### config.mk
export PLATFORM = asap7
export DESIGN_NAME = nibble_serial_cmp_ctrl
export DESIGN_NICKNAME = d
export VERILOG_FILES = /design/src/rtl/cmp_pkg.sv /design/src/rtl/nibble_cmp4.sv /design/src/rtl/nibble_serial_cmp_ctrl.sv
export SDC_FILE = /design/constraint.sdc
export NUM_CORES = 1
export LEC_CHECK = 0
export BUFFER_PORTS_ARGS = -buffer_cell BUFx2_ASAP7_75t_R
export CORE_UTILIZATION = 45
export CORNER = TC
export CTS_CLUSTER_DIAMETER = 10
export DETAILED_ROUTE_END_ITERATION = 6
export PLACE_DENSITY = 0.68
export SYNTH_ARGS = -nofsm -noshare
export SYNTH_HDL_FRONTEND = slang
export SYNTH_SLANG_ARGS = --single-unit
### constraint.sdc
# times in ps, capacitances in fF
create_clock -name clk -period 375 [get_ports clk]
set_input_delay 18.75 -clock clk [delete_from_list [all_inputs] [get_ports clk]]
set_output_delay 18.75 -clock clk [all_outputs]
set_load 0.5 [all_outputs]
### src/rtl/cmp_pkg.sv
// cmp_pkg: shared FSM state, nibble width and comparator result types
package cmp_pkg;
  localparam int NIB_W = 4;
  typedef enum logic [1:0] {IDLE, RUN, DONE} state_t;
  typedef struct packed {
    logic gt;
    logic lt;
    logic eq;
  } cmp_res_t;
endpackage

### src/rtl/nibble_cmp4.sv
// nibble_cmp4: combinational 4-bit unsigned magnitude comparator
module nibble_cmp4
  import cmp_pkg::*;
(
  input  logic [NIB_W-1:0] a,
  input  logic [NIB_W-1:0] b,
  output cmp_res_t         r
);
  always_comb begin
    r.gt = a > b;
    r.lt = a < b;
    r.eq = a == b;
  end
endmodule

### src/rtl/nibble_serial_cmp_ctrl.sv
// nibble_serial_cmp_ctrl: MSB-first nibble-serial wide comparator controller; define CMP_EARLY_EXIT_EN to stop at the first unequal nibble
module nibble_serial_cmp_ctrl
  import cmp_pkg::*;
#(
  parameter  int WIDTH = 16,
  localparam int N     = WIDTH / NIB_W,
  localparam int IDX_W = (N > 1) ? $clog2(N) : 1
) (
  input  logic             clk,
  input  logic             rst_n,
  input  logic             start,
  input  logic [WIDTH-1:0] a_in,
  input  logic [WIDTH-1:0] b_in,
  output logic             busy,
  output logic             done,
  output logic             a_gt_b,
  output logic             a_lt_b,
  output logic             a_eq_b,
  output logic [IDX_W-1:0] nib_idx
);
  state_t           state_q, state_d;
  logic [WIDTH-1:0] a_q, a_d, b_q, b_d;
  logic [IDX_W-1:0] idx_q, idx_d;
  logic             dec_q, dec_d;
  cmp_res_t         pend_q, pend_d, res_q, res_d, cur;
  logic             last;
  nibble_cmp4 u_cmp (
    .a(a_q[idx_q*NIB_W +: NIB_W]),
    .b(b_q[idx_q*NIB_W +: NIB_W]),
    .r(cur)
  );
`ifdef CMP_EARLY_EXIT_EN
  assign last = !cur.eq || idx_q == '0;
`else
  assign last = idx_q == '0;
`endif
  always_ff @(posedge clk) begin
    if (!rst_n) begin
      state_q <= IDLE;
      a_q     <= '0;
      b_q     <= '0;
      idx_q   <= '0;
      dec_q   <= 1'b0;
      pend_q  <= '0;
      res_q   <= '0;
    end else begin
      state_q <= state_d;
      a_q     <= a_d;
      b_q     <= b_d;
      idx_q   <= idx_d;
      dec_q   <= dec_d;
      pend_q  <= pend_d;
      res_q   <= res_d;
    end
  end
  always_comb begin
    state_d = state_q;
    a_d     = a_q;
    b_d     = b_q;
    idx_d   = idx_q;
    dec_d   = dec_q;
    pend_d  = pend_q;
    res_d   = res_q;
    case (state_q)
      IDLE: if (start) begin
        a_d     = a_in;
        b_d     = b_in;
        idx_d   = IDX_W'(N - 1);
        dec_d   = 1'b0;
        state_d = RUN;
      end
      RUN: begin
        if (!dec_q && !cur.eq) begin
          dec_d  = 1'b1;
          pend_d = cur;
        end
        if (last) begin
          res_d   = dec_q ? pend_q : cur;
          state_d = DONE;
        end else
          idx_d = idx_q - 1'b1;
      end
      default: state_d = IDLE;
    endcase
  end
  always_comb begin
    busy                     = state_q != IDLE;
    done                     = state_q == DONE;
    {a_gt_b, a_lt_b, a_eq_b} = res_q;
    nib_idx                  = idx_q;
  end
endmodule
==> impl_metrics.csv, run 1 <==
group,metric,value,unit
detailed_routing,wl_m4,33,um
die,rows,30,
run_status,outcome,"complete, no violations",
critical_path,critPathTopFamily,"compound AO/OA/AOI/OAI gates",
die,die_y,10.4,um
finish,fin_util,57.4,%
critical_path,startpoint_type,"register",
placement,hpwl,411,um
timing,drv_slew,0,
run,drv_cap,0,
die,die_w,10.4,um
timing,period_minus_slack,309,ps
critical_path,crit_required,429,ps
cts,cts_hold_buf,32,
finish,nets,342,
critical_path,critPathMaxStageDelay,61,ps
global_route,grt_max_degree,42,
timing,rsz0062_at_grt,"false",
synth,ys_warn_count,1,
timing,slew_headroom,62.3,%
cts,root_buffer,"BUFx2",
critical_path,path_buf_inv,2,
timing,finalSetupViolCount,0,
critical_path,crit_slowest_cell,"DFFHQNx1",
power,p_leak,0.0307,uW
timing,max_freq,3.24,GHz
global_route,grt_pass1_wl,963,um
cts,cts_tree,"built",
synth,async_flop_share,0,%
synth,ys_ff_latch,43,
global_route,overflow,0,
detailed_routing,final_antenna_net_count,0,
critical_path,path_cells,"BUFx3 -> INVx2 -> AO211x2 -> OA211x2 -> AO211x2 -> OA211x2 -> AO221x1",
synth,synth_area_leaders,"DFFHQNx1 39%, OA211x2 19%, NAND2x1 13%, AO211x2 5.1%, BUFx2 3.4%",
synth,yosys.area.top_type_share,39.1,%
critical_path,worstPathArrival,363,ps
die,fp.dieArea,109,sq um
cts,max-clock-path-buffers,2,
cts,clock-sinks,43,
finish,num_antenna_cells,0,
detailed_routing,drc,0,
cts,cts_resized,0,
timing,finalCritPeriodShare,82.4,%
synth,syn_nets,274,
detailed_routing,drt_wl_total,569,um
critical_path,cp-end-kind,"register",
cts,clk_pin_slew,43,ps
cts,cts_setup_buffers,0,
critical_path,worstSetupPathType,"reg -> reg",
timing,clock_skew,6.64,ps
die,start_util,47.3,%
synth,yosysUniqueCellTypes,26,
detailed_routing,vias,2350,
global_route,grt_pass1_vias,2274,
cts,cts_buffers,5,
synth,synth_top_area_cell,"DFFHQNx1",
detailed_routing,wire_per_inst,1.55,um
synth,synth_ff_type,"DFFHQNx1",
timing,tightest_slew,121,ps
critical_path,reg2reg_slack,66,ps
die,ios,42,
finish,layout-drive-gt1-share,53.9,%
power,vdd_drop_max,0.00188,V
global_route,grt_usage,6.65,%
synth,seq_area_frac_synth,39.1,%
cts,insertion_delay,56,ps
synth,avgSynthCellArea,0.134,sq um
timing,tns,0,ps
detailed_routing,routed-wl-m3,279,um
placement,portBuffers,41,
detailed_routing,first_pass_iters,2,
critical_path,critPathMaxFanout,24,
worst_hold_path,holdCritPathClass,"in -> reg",
synth,postSynthCellCount,239,
die,core,67.8,sq um
detailed_routing,drt_iter0_markers,13,
synth,netlist_area,32.1,sq um
timing,finalHoldViolCount,0,
finish,area_growth,21.3,%
placement,routabilityCongestion,0.540,
cts,htreeDepth,2,
power,power_density,8910,nW/um^2
detailed_routing,routed_via_density,6.39,
detailed_routing,wl_m2,230,um
## worst reg2reg max path, stage by stage, from the launching register on
cell,delay [ps]
DFFHQNx1,61
BUFx3,44
INVx2,31
AO211x2,32
OA211x2,42
AO211x2,32
OA211x2,35
AO221x1,32
## state kept, by name (all words and copies together) (netlist names)
register  count
a_q          16
b_q          16
pend_q        3
nib_idx       2
state_q       2
a_eq_b        1
a_gt_b        1
a_lt_b        1
dec_q         1
## routing by layer
layer	global-route usage, %	part of all wire, %	vias up
M3	13.6	49	97
M1	-	-	976
M4	2.42	5.8	29
M5	2.48	4.4	0
M7	0	0	-
M2	13.9	40	1248
M6	0	0	0
## layout make-up
cell class,count,area [sq um]
Fill cell,359,28.9
Sequential cell,43,12.5
Multi-Input combinational cell,153,17.1
Inverter,26,1.17
Timing Repair Buffer,78,5.76
Tap cell,60,1.75
Clock inverter,1,0.102
Clock buffer,7,0.554
## cells in the final DEF, fill, tap and decap left out
master	netlist	layout
OR4x1	2	2
OA21x2	6	6
OAI21x1	3	3
BUFx4f	0	1
MAJx2	2	2
AO22x1	1	1
AO21x1	2	2
OAI22x1	2	2
AOI211x1	5	5
AO211x2	7	7
BUFx3	1	5
AND2x2	8	8
AOI21x1	1	1
AO221x1	2	2
INVx2	2	2
AO32x1	1	1
NOR3x1	1	1
NOR2x1	4	4
NAND2x1	46	46
OR3x1	1	1
DFFHQNx1	43	43
INVx1	24	24
BUFx2	15	79
OR2x2	3	3
AND3x1	4	4
INVx5	0	1
OA211x2	52	52
## through the flow
step	cell area [sq um]	hold WS, ps	power [uW]	setup WS, ps	std cells
after floorplan	32.1	36.8	264	81.5	239
after global placement	35.9	54.0	279	74.5	328
after detailed placement	35.9	54.6	279	72.8	328
after CTS	38.9	2.07	349	65.3	368
after global routing	38.9	0.945	358	56.2	368
final	38.9	3.52	347	65.9	368
## cells in the mapped netlist (2+ instances only)
cell type	number
OA211x2	52
NAND2x1	46
DFFHQNx1	43
INVx1	24
BUFx2	15
AND2x2	8
AO211x2	7
OA21x2	6
AOI211x1	5
AND3x1	4
NOR2x1	4
OAI21x1	3
OR2x2	3
AO21x1	2
AO221x1	2
INVx2	2
MAJx2	2
OAI22x1	2
OR4x1	2
## worst paths after layout
check	from	endpoint	cells past startpoint
max	nib_idx[1]$_SDFFE_PN0P_	pend_q[1]$_SDFFE_PN0P_	7
min	b_in[15]	b_q[15]$_SDFFE_PN0P_	3
max reg2reg	nib_idx[1]$_SDFFE_PN0P_	pend_q[1]$_SDFFE_PN0P_	7
min reg2reg	pend_q[0]$_SDFFE_PN0P_	pend_q[0]$_SDFFE_PN0P_	1
## kinds of logic (layout without fill, tap and decap cells)
group           Yosys count  in the layout  synth area share [%]
buf+inv                  43            112                  7.77
flops                    43             43                  39.1
compound gates           82             82                  33.2
fa+ha+maj                 2              2                 0.818
simple gates             69             69                  19.1
## power by group
group / total, uW / leakage (uW) / switching [uW] / internal, uW
Sequential: 166 / 0.00971 / 11.5 / 154
Clock: 68.4 / 0.000674 / 45.6 / 22.8
Combinational: 113 / 0.0203 / 52.9 / 60.0
Total: 347 / 0.0307 / 110 / 237
Note: power is estimated with default switching activity, not from simulation.
==> run 2, diff against run 1 <==
--- a/config.mk
+++ b/config.mk
@@ -5,12 +5,13 @@
 export SDC_FILE = /design/constraint.sdc
 export NUM_CORES = 1
 export LEC_CHECK = 0
+export ABC_AREA = 1
 export BUFFER_PORTS_ARGS = -buffer_cell BUFx2_ASAP7_75t_R
 export CORE_UTILIZATION = 45
 export CORNER = TC
 export CTS_CLUSTER_DIAMETER = 10
 export DETAILED_ROUTE_END_ITERATION = 6
-export PLACE_DENSITY = 0.68
+export PLACE_DENSITY = 0.67
 export SYNTH_ARGS = -nofsm -noshare
 export SYNTH_HDL_FRONTEND = slang
 export SYNTH_SLANG_ARGS = --single-unit
==> constraint.sdc (replaced) <==
# times in ps, capacitances in fF
create_clock -name clk -period 320 [get_ports clk]
set_input_delay 16 -clock clk [delete_from_list [all_inputs] [get_ports clk]]
set_output_delay 16 -clock clk [all_outputs]
set_load 0.5 [all_outputs]
==> run 2 against run 1 <==
  * Die area up 5.7%
  * Global-route usage fell by 0.084 points
  * Maximum frequency decreased by 0.21%
  * Final cell count up 16%
  * Area after synthesis up 7.1%
  * Setup slack worse by 56 ps
  * Combinational power grew 51%
  * Critical path type unchanged
  * Critical endpoint is now pend_q[2]$_SDFFE_PN0P_
  * Highest routed layer unchanged
==> impl_metrics.csv, run 2 <==
group,metric,value,unit
critical_path,cp-end-kind,"register",
timing,tns,0,ps
finish,num_antenna_cells,0,
cts,cts_tree,"built",
die,die_y,10.7,um
detailed_routing,vias,2469,
detailed_routing,drt_wl_total,592,um
cts,clk_pin_slew,38,ps
die,die_w,10.7,um
timing,finalCritPeriodShare,96.8,%
cts,max-clock-path-buffers,2,
die,start_util,45.8,%
finish,nets,397,
power,design_power_total,444,uW
synth,yosysMostFrequentCell,"NAND2x1",
synth,netlist_area,34.4,sq um
timing,period_minus_slack,310,ps
synth,seq_area_frac_synth,36.5,%
detailed_routing,first_pass_iters,4,
synth,synth_area_leaders,"DFFHQNx1 36%, NAND2x1 14%, OA21x2 8.6%, OA211x2 7.8%, AOI21x1 5.1%",
synth,ys_warn_count,1,
synth,postSynthCellCount,271,
synth,netlist_top_cells_count,"56 x NAND2x1, 43 x DFFHQNx1, 29 x OA21x2",
worst_hold_path,holdCritPathClass,"in -> reg",
detailed_routing,drt_iter0_markers,38,
timing,setup_ws,10.3,ps
synth,yosys.area.top_type_share,36.5,%
synth,syn_nets,306,
power,vdd_drop_max,0.00282,V
timing,max_freq,3.23,GHz
cts,insertion_delay,56,ps
finish,area_growth,25.1,%
critical_path,crit_slowest_cell,"DFFHQNx1",
power,power_density,10300,nW/um^2
critical_path,critPathTopFamily,"simple AND/OR/NAND/NOR gates",
global_route,grt_max_degree,38,
critical_path,critPathMaxStageDelay,66,ps
placement,dp.cells,365,
finish,reg_top3,"a_q: 16 flops, b_q: 16 flops, pend_q: 3 flops",
synth,avgSynthCellArea,0.127,sq um
detailed_routing,final_antenna_net_count,0,
synth,async_flop_share,0,%
timing,slew_headroom,63.5,%
cts,htreeDepth,2,
synth,synth_ff_type,"DFFHQNx1",
timing,tightest_slew,117,ps
run_status,outcome,"complete, no violations",
placement,portBuffers,41,
synth,synth_top_area_cell,"DFFHQNx1",
synth,yosysUniqueCellTypes,24,
critical_path,worstPathArrival,349,ps
global_route,grt_usage,6.57,%
timing,drv_slew,0,
cts,clock-sinks,43,
critical_path,crit_required,359,ps
cts,root_buffer,"BUFx2",
timing,rsz0062_at_grt,"false",
finish,area.sequential,12.5,sq um
synth,synth-compound-area-share,28.5,%
detailed_routing,routed_via_density,5.78,
critical_path,worst_path_most_repeated_cell,"AOI21x1",
critical_path,path_buf_inv,2,
synth,synth_comb_area_leader,"compound AO/OA/AOI/OAI gates",
placement,routabilityCongestion,0.543,
finish,final_cell_mix,"99 x BUFx2, 56 x NAND2x1, 43 x DFFHQNx1",
die,fp.dieArea,115,sq um
synth,synth_fa_ha_area_share,0,%
global_route,grt_pass1_vias,2431,
finish,instances_no_fill,427,
critical_path,worstSetupPathType,"reg -> reg",
placement,hpwl,416,um
global_route,grt_pass1_wl,979,um
finish,layout-drive-gt1-share,50.1,%
timing,clock_skew,5.66,ps
die,core,75.1,sq um
critical_path,reg2reg_slack,10,ps
finish,multi_input_area,18.5,sq um
cts,cts_buffers,5,
power,p_leak,0.0352,uW
timing,finalSetupViolCount,0,
finish,final_common_cell,"BUFx2",
finish,fin_util,57.3,%
die,ios,42,
global_route,overflow,0,
detailed_routing,wire_per_inst,1.39,um
synth,synth_xor_area_share,0.933,%
placement,post-place-ws,-0.507,ps
detailed_routing,drc,0,
critical_path,critPathMaxFanout,24,
synth,ys_ff_latch,43,
critical_path,path_cells,"BUFx6f -> CKINVDCx8 -> NOR2x1 -> OAI21x1 -> NAND2x1 -> XOR2x2 -> NOR3x1 -> AOI21x1 -> NAND3x1 -> AOI21x1",
die,rows,32,
critical_path,startpoint_type,"register",
run,drv_cap,0,
finish,fill_cells,434,
synth,yosys.area_share.simple,24.4,%
timing,finalHoldViolCount,0,
run 2: cell count changes in the layout (fill, tap and decap cells not counted), moves of 7 or more:
| cell | previous run | this run |
|---|---|---|
| OA211x2 | 52 | 23 |
| OA21x2 | 6 | 29 |
| BUFx2 | 79 | 99 |
| AOI21x1 | 1 | 15 |
| NAND2x1 | 46 | 56 |
| OAI21x1 | 3 | 13 |
| NOR2x1 | 4 | 13 |
| AO211x2 | 7 | 0 |
run 2: power breakdown:
| group | internal (uW) | switching (uW) | total, uW |
|---|---|---|---|
| registers | 180 | 11.8 | 192 |
| logic | 76.0 | 95.4 | 171 |
| clock network | 30.3 | 50.7 | 81.0 |
| total | 286 | 158 | 444 |
run 2: stage by stage:
| step | hold WS, ps | area, sq um |
|---|---|---|
| CTS | 0.911 | 41.6 |
| global route | 0.126 | 43.0 |
| global placement | 43.4 | 38.1 |
| finish | 4.71 | 43.0 |
| detailed placement | 43.5 | 38.1 |
| floorplan | 26.8 | 34.4 |
run 2: path summary, 6_finish.rpt:
check	cells after the start	startpoint	to
setup reg to reg	10	nib_idx[0]$_SDFFE_PN0P_	pend_q[2]$_SDFFE_PN0P_
setup / recovery	10	nib_idx[0]$_SDFFE_PN0P_	pend_q[2]$_SDFFE_PN0P_
hold reg to reg	2	pend_q[0]$_SDFFE_PN0P_	pend_q[0]$_SDFFE_PN0P_
hold / removal	3	b_in[10]	b_q[10]$_SDFFE_PN0P_
run 2: per-layer routing:
metal / global-route usage, % / part of all wire (%) / up-vias / wire, um
M6: 0 / 0 / 0 / 0
M3: 13.4 / 51 / 82 / 303
M7: 0 / 0 / - / 0
M1: - / - / 1065 / -
M5: 2.24 / 4.4 / 0 / 26
M4: 2.37 / 5.9 / 32 / 35
M2: 14.0 / 38 / 1290 / 227
run 2: repair_timing:
item / in CTS / in global routing
resized for setup: 0 / 2
hold endpoints to repair: 32 / 15
setup buffers: 1 / 1
endpoints found under the setup margin: 6 / 4
pin swaps: 0 / 2
hold buffers: 37 / 15
run 2: cell type report:
cell class / instances / share of cell area [%]
Multi-Input combinational cell: 178 / 43.0
Sequential cell: 43 / 29.1
Timing Repair Buffer: 101 / 17.7
Tap cell: 64 / 4.34
Inverter: 33 / 4.20
Clock buffer: 8 / 1.56
run 2: worst register-to-register path: stages (launching register included):
cell and delay [ps]:
DFFHQNx1 66, BUFx6f 27, CKINVDCx8 19, NOR2x1 19
OAI21x1 15, NAND2x1 18, XOR2x2 47, NOR3x1 17
AOI21x1 35, NAND3x1 18, AOI21x1 14
run 2: cell families after synthesis:
| group | count (synthesis) |
|---|---|
| xor+xnor | 2 |
| flops | 43 |
| compound gates | 89 |
| buf+inv | 50 |
| simple gates | 87 |
==> run 3, diff against run 2 <==
--- a/config.mk
+++ b/config.mk
@@ -7,11 +7,13 @@
 export LEC_CHECK = 0
 export ABC_AREA = 1
 export BUFFER_PORTS_ARGS = -buffer_cell BUFx2_ASAP7_75t_R
-export CORE_UTILIZATION = 45
+export CELL_PAD_IN_SITES_DETAIL_PLACEMENT = 1
+export CELL_PAD_IN_SITES_GLOBAL_PLACEMENT = 2
+export CORE_UTILIZATION = 37
 export CORNER = TC
 export CTS_CLUSTER_DIAMETER = 10
 export DETAILED_ROUTE_END_ITERATION = 6
-export PLACE_DENSITY = 0.67
+export PLACE_DENSITY_LB_ADDON = 0.1
 export SYNTH_ARGS = -nofsm -noshare
 export SYNTH_HDL_FRONTEND = slang
 export SYNTH_SLANG_ARGS = --single-unit
==> run 3 against run 2 <==
  * Final cell count up 2.8%
  * Register-to-register slack about the same
  * Worst hold slack worse by 0.079 ps
  * Setup slack better by 1.2 ps
  * Die area up 17%
  * Total power up 1.8%
  * Routed wire length up 13%
  * Critical endpoint is now pend_q[0]$_SDFFE_PN0P_
  * Largest power group unchanged
==> impl_metrics.csv, run 3 (same netlist as run 2, synthesis figures left out) <==
group,metric,value,unit
global_route,grt_pass1_vias,2531,
global_route,overflow,0,
timing,finalCritPeriodShare,96.4,%
detailed_routing,drt_wl_total,670,um
cts,cts_buffers,5,
critical_path,crit_required,365,ps
finish,fin_area,43.7,sq um
die,ios,42,
finish,area_growth,27.1,%
cts,clk_pin_slew,41,ps
cts,cts_tree,"built",
critical_path,timing.rr.start,"nib_idx[0]$_SDFFE_PN0P_",
critical_path,startpoint_type,"register",
critical_path,worstPathArrival,353,ps
detailed_routing,routed-wl-m3,321,um
timing,finalSetupViolCount,0,
detailed_routing,vias,2529,
critical_path,setup.worst_path.start,"nib_idx[0]$_SDFFE_PN0P_",
die,die_w,11.6,um
cts,htreeDepth,2,
timing,tightest_slew,88.9,ps
critical_path,path_buf_inv,3,
worst_hold_path,hold_end,"a_q[4]$_SDFFE_PN0P_",
critical_path,critPathMaxStageDelay,87,ps
finish,final_common_cell,"BUFx2",
cts,root_buffer,"BUFx2",
timing,tns,0,ps
critical_path,reg2reg_slack,11,ps
detailed_routing,routed_via_density,5.76,
placement,routabilityCongestion,0.546,
detailed_routing,wl_m2,293,um
critical_path,cp-end-kind,"register",
critical_path,critPathMaxFanout,12,
timing,rsz0062_at_grt,"true",
timing,max_freq,3.24,GHz
cts,clock-sinks,43,
cts,max-clock-path-buffers,2,
worst_hold_path,holdCritPathClass,"in -> reg",
critical_path,ff2ff_path_depth,10,
run,drv_cap,0,
detailed_routing,wire_per_inst,1.53,um
worst_hold_path,min-delay-start,"a_in[4]",
detailed_routing,first_pass_iters,2,
critical_path,r2r-end,"pend_q[0]$_SDFFE_PN0P_",
finish,num_antenna_cells,0,
die,fp.dieArea,135,sq um
timing,drv_slew,0,
power,power_density,10300,nW/um^2
cts,insertion_delay,55,ps
finish,final_cell_mix,"102 x BUFx2, 56 x NAND2x1, 42 x DFFHQNx1",
critical_path,path_cells,"BUFx6f -> INVx5 -> OA21x2 -> AOI22x1 -> NAND2x2 -> INVx2 -> AOI21x1 -> AOI21x1 -> NAND2x2 -> AND3x2",
placement,hpwl,466,um
detailed_routing,final_antenna_net_count,0,
global_route,grt_max_degree,41,
detailed_routing,drc,0,
run_status,outcome,"complete, no violations",
critical_path,critPathTopFamily,"compound AO/OA/AOI/OAI gates",
detailed_routing,wl_m4,31,um
placement,dpl_cell_area,38.6,sq um
detailed_routing,drt_iter0_markers,22,
critical_path,worstSetupPathType,"reg -> reg",
worst_hold_path,min_path_cells,3,
die,core,90.8,sq um
power,vdd_drop_max,0.00248,V
placement,portBuffers,41,
global_route,grt_pass1_wl,1130,um
timing,clock_skew,6.46,ps
finish,layout-drive-gt1-share,51.2,%
die,die_y,11.6,um
global_route,grt_usage,6.34,%
timing,finalHoldViolCount,0,
timing,slew_headroom,72.2,%
die,rows,35,
power,p_leak,0.0363,uW
timing,period_minus_slack,309,ps
die,start_util,37.8,%
finish,reg_top3,"a_q: 16 flops, b_q: 16 flops, pend_q: 3 flops",
finish,nets,403,
critical_path,crit_slowest_cell,"DFFHQNx2",
finish,fill_cells,669,
==> run 3: power by group <==
group / switching (uW) / internal, uW
sequential: 12.7 / 180
combinational: 97.2 / 79.5
clock: 52.2 / 30.3
total: 162 / 290
==> run 3: what timing repair did <==
item | 4_1_cts | 5_1_grt
setup buffers | 0 | 2
hold endpoints to repair | 34 | 17
hold buffers | 38 | 17
resized for setup | 0 | 4
endpoints found under the setup margin | 0 | 7
==> run 3: tightest hold or removal path, cell delays in order <==
cell and delay (ps):
BUFx2 15, BUFx2 17, OA211x2 30
==> run 3: cell type report <==
| class | count | area (sq um) | area share [%] |
|---|---|---|---|
| multi-input cells | 178 | 18.5 | 42.4 |
| repair inverters | 1 | 0.102 | 0.233 |
| repair buffers | 106 | 8.22 | 18.8 |
| flip-flops and latches | 43 | 12.6 | 28.7 |
| clock buffers | 8 | 0.671 | 1.53 |
| inverters | 33 | 1.60 | 3.67 |
| well taps | 70 | 2.04 | 4.67 |
==> run 3: metal layers <==
layer  track usage (%)  part of all wire (%)  vias to the layer above
M1                   -                     -                     1077
M2                14.1                    44                     1358
M3                12.5                    48                       70
M4                2.25                   4.6                       24
M5                2.05                   3.6                        0
M6                   0                     0                        0
M7                   0                     0                        -
==> run 3: worst max-delay path by stage <==
| stage | cells past startpoint | endpoint |
|---|---|---|
| floorplan | 11 | pend_q[0]$_SDFFE_PN0P_ |
| global placement | 9 | a_gt_b$_SDFFE_PN0P_ |
| global route | 9 | pend_q[1]$_SDFFE_PN0P_ |
| detailed placement | 9 | a_gt_b$_SDFFE_PN0P_ |
| CTS | 9 | pend_q[1]$_SDFFE_PN0P_ |
| finish | 10 | pend_q[0]$_SDFFE_PN0P_ |
==> run 3: through the flow <==
stage	total power [uW]	utilization [%]	setup WS (ps)	std cells	hold WS, ps
after global routing	469	48.1	-1.42	439	0.0577
after floorplan	342	-	29.2	271	26.8
after CTS	448	46.2	2.77	419	0.158
final	452	48.1	11.4	439	4.64
after detailed placement	362	42.5	8.29	373	43.7
after global placement	361	42.5	10.8	373	43.3
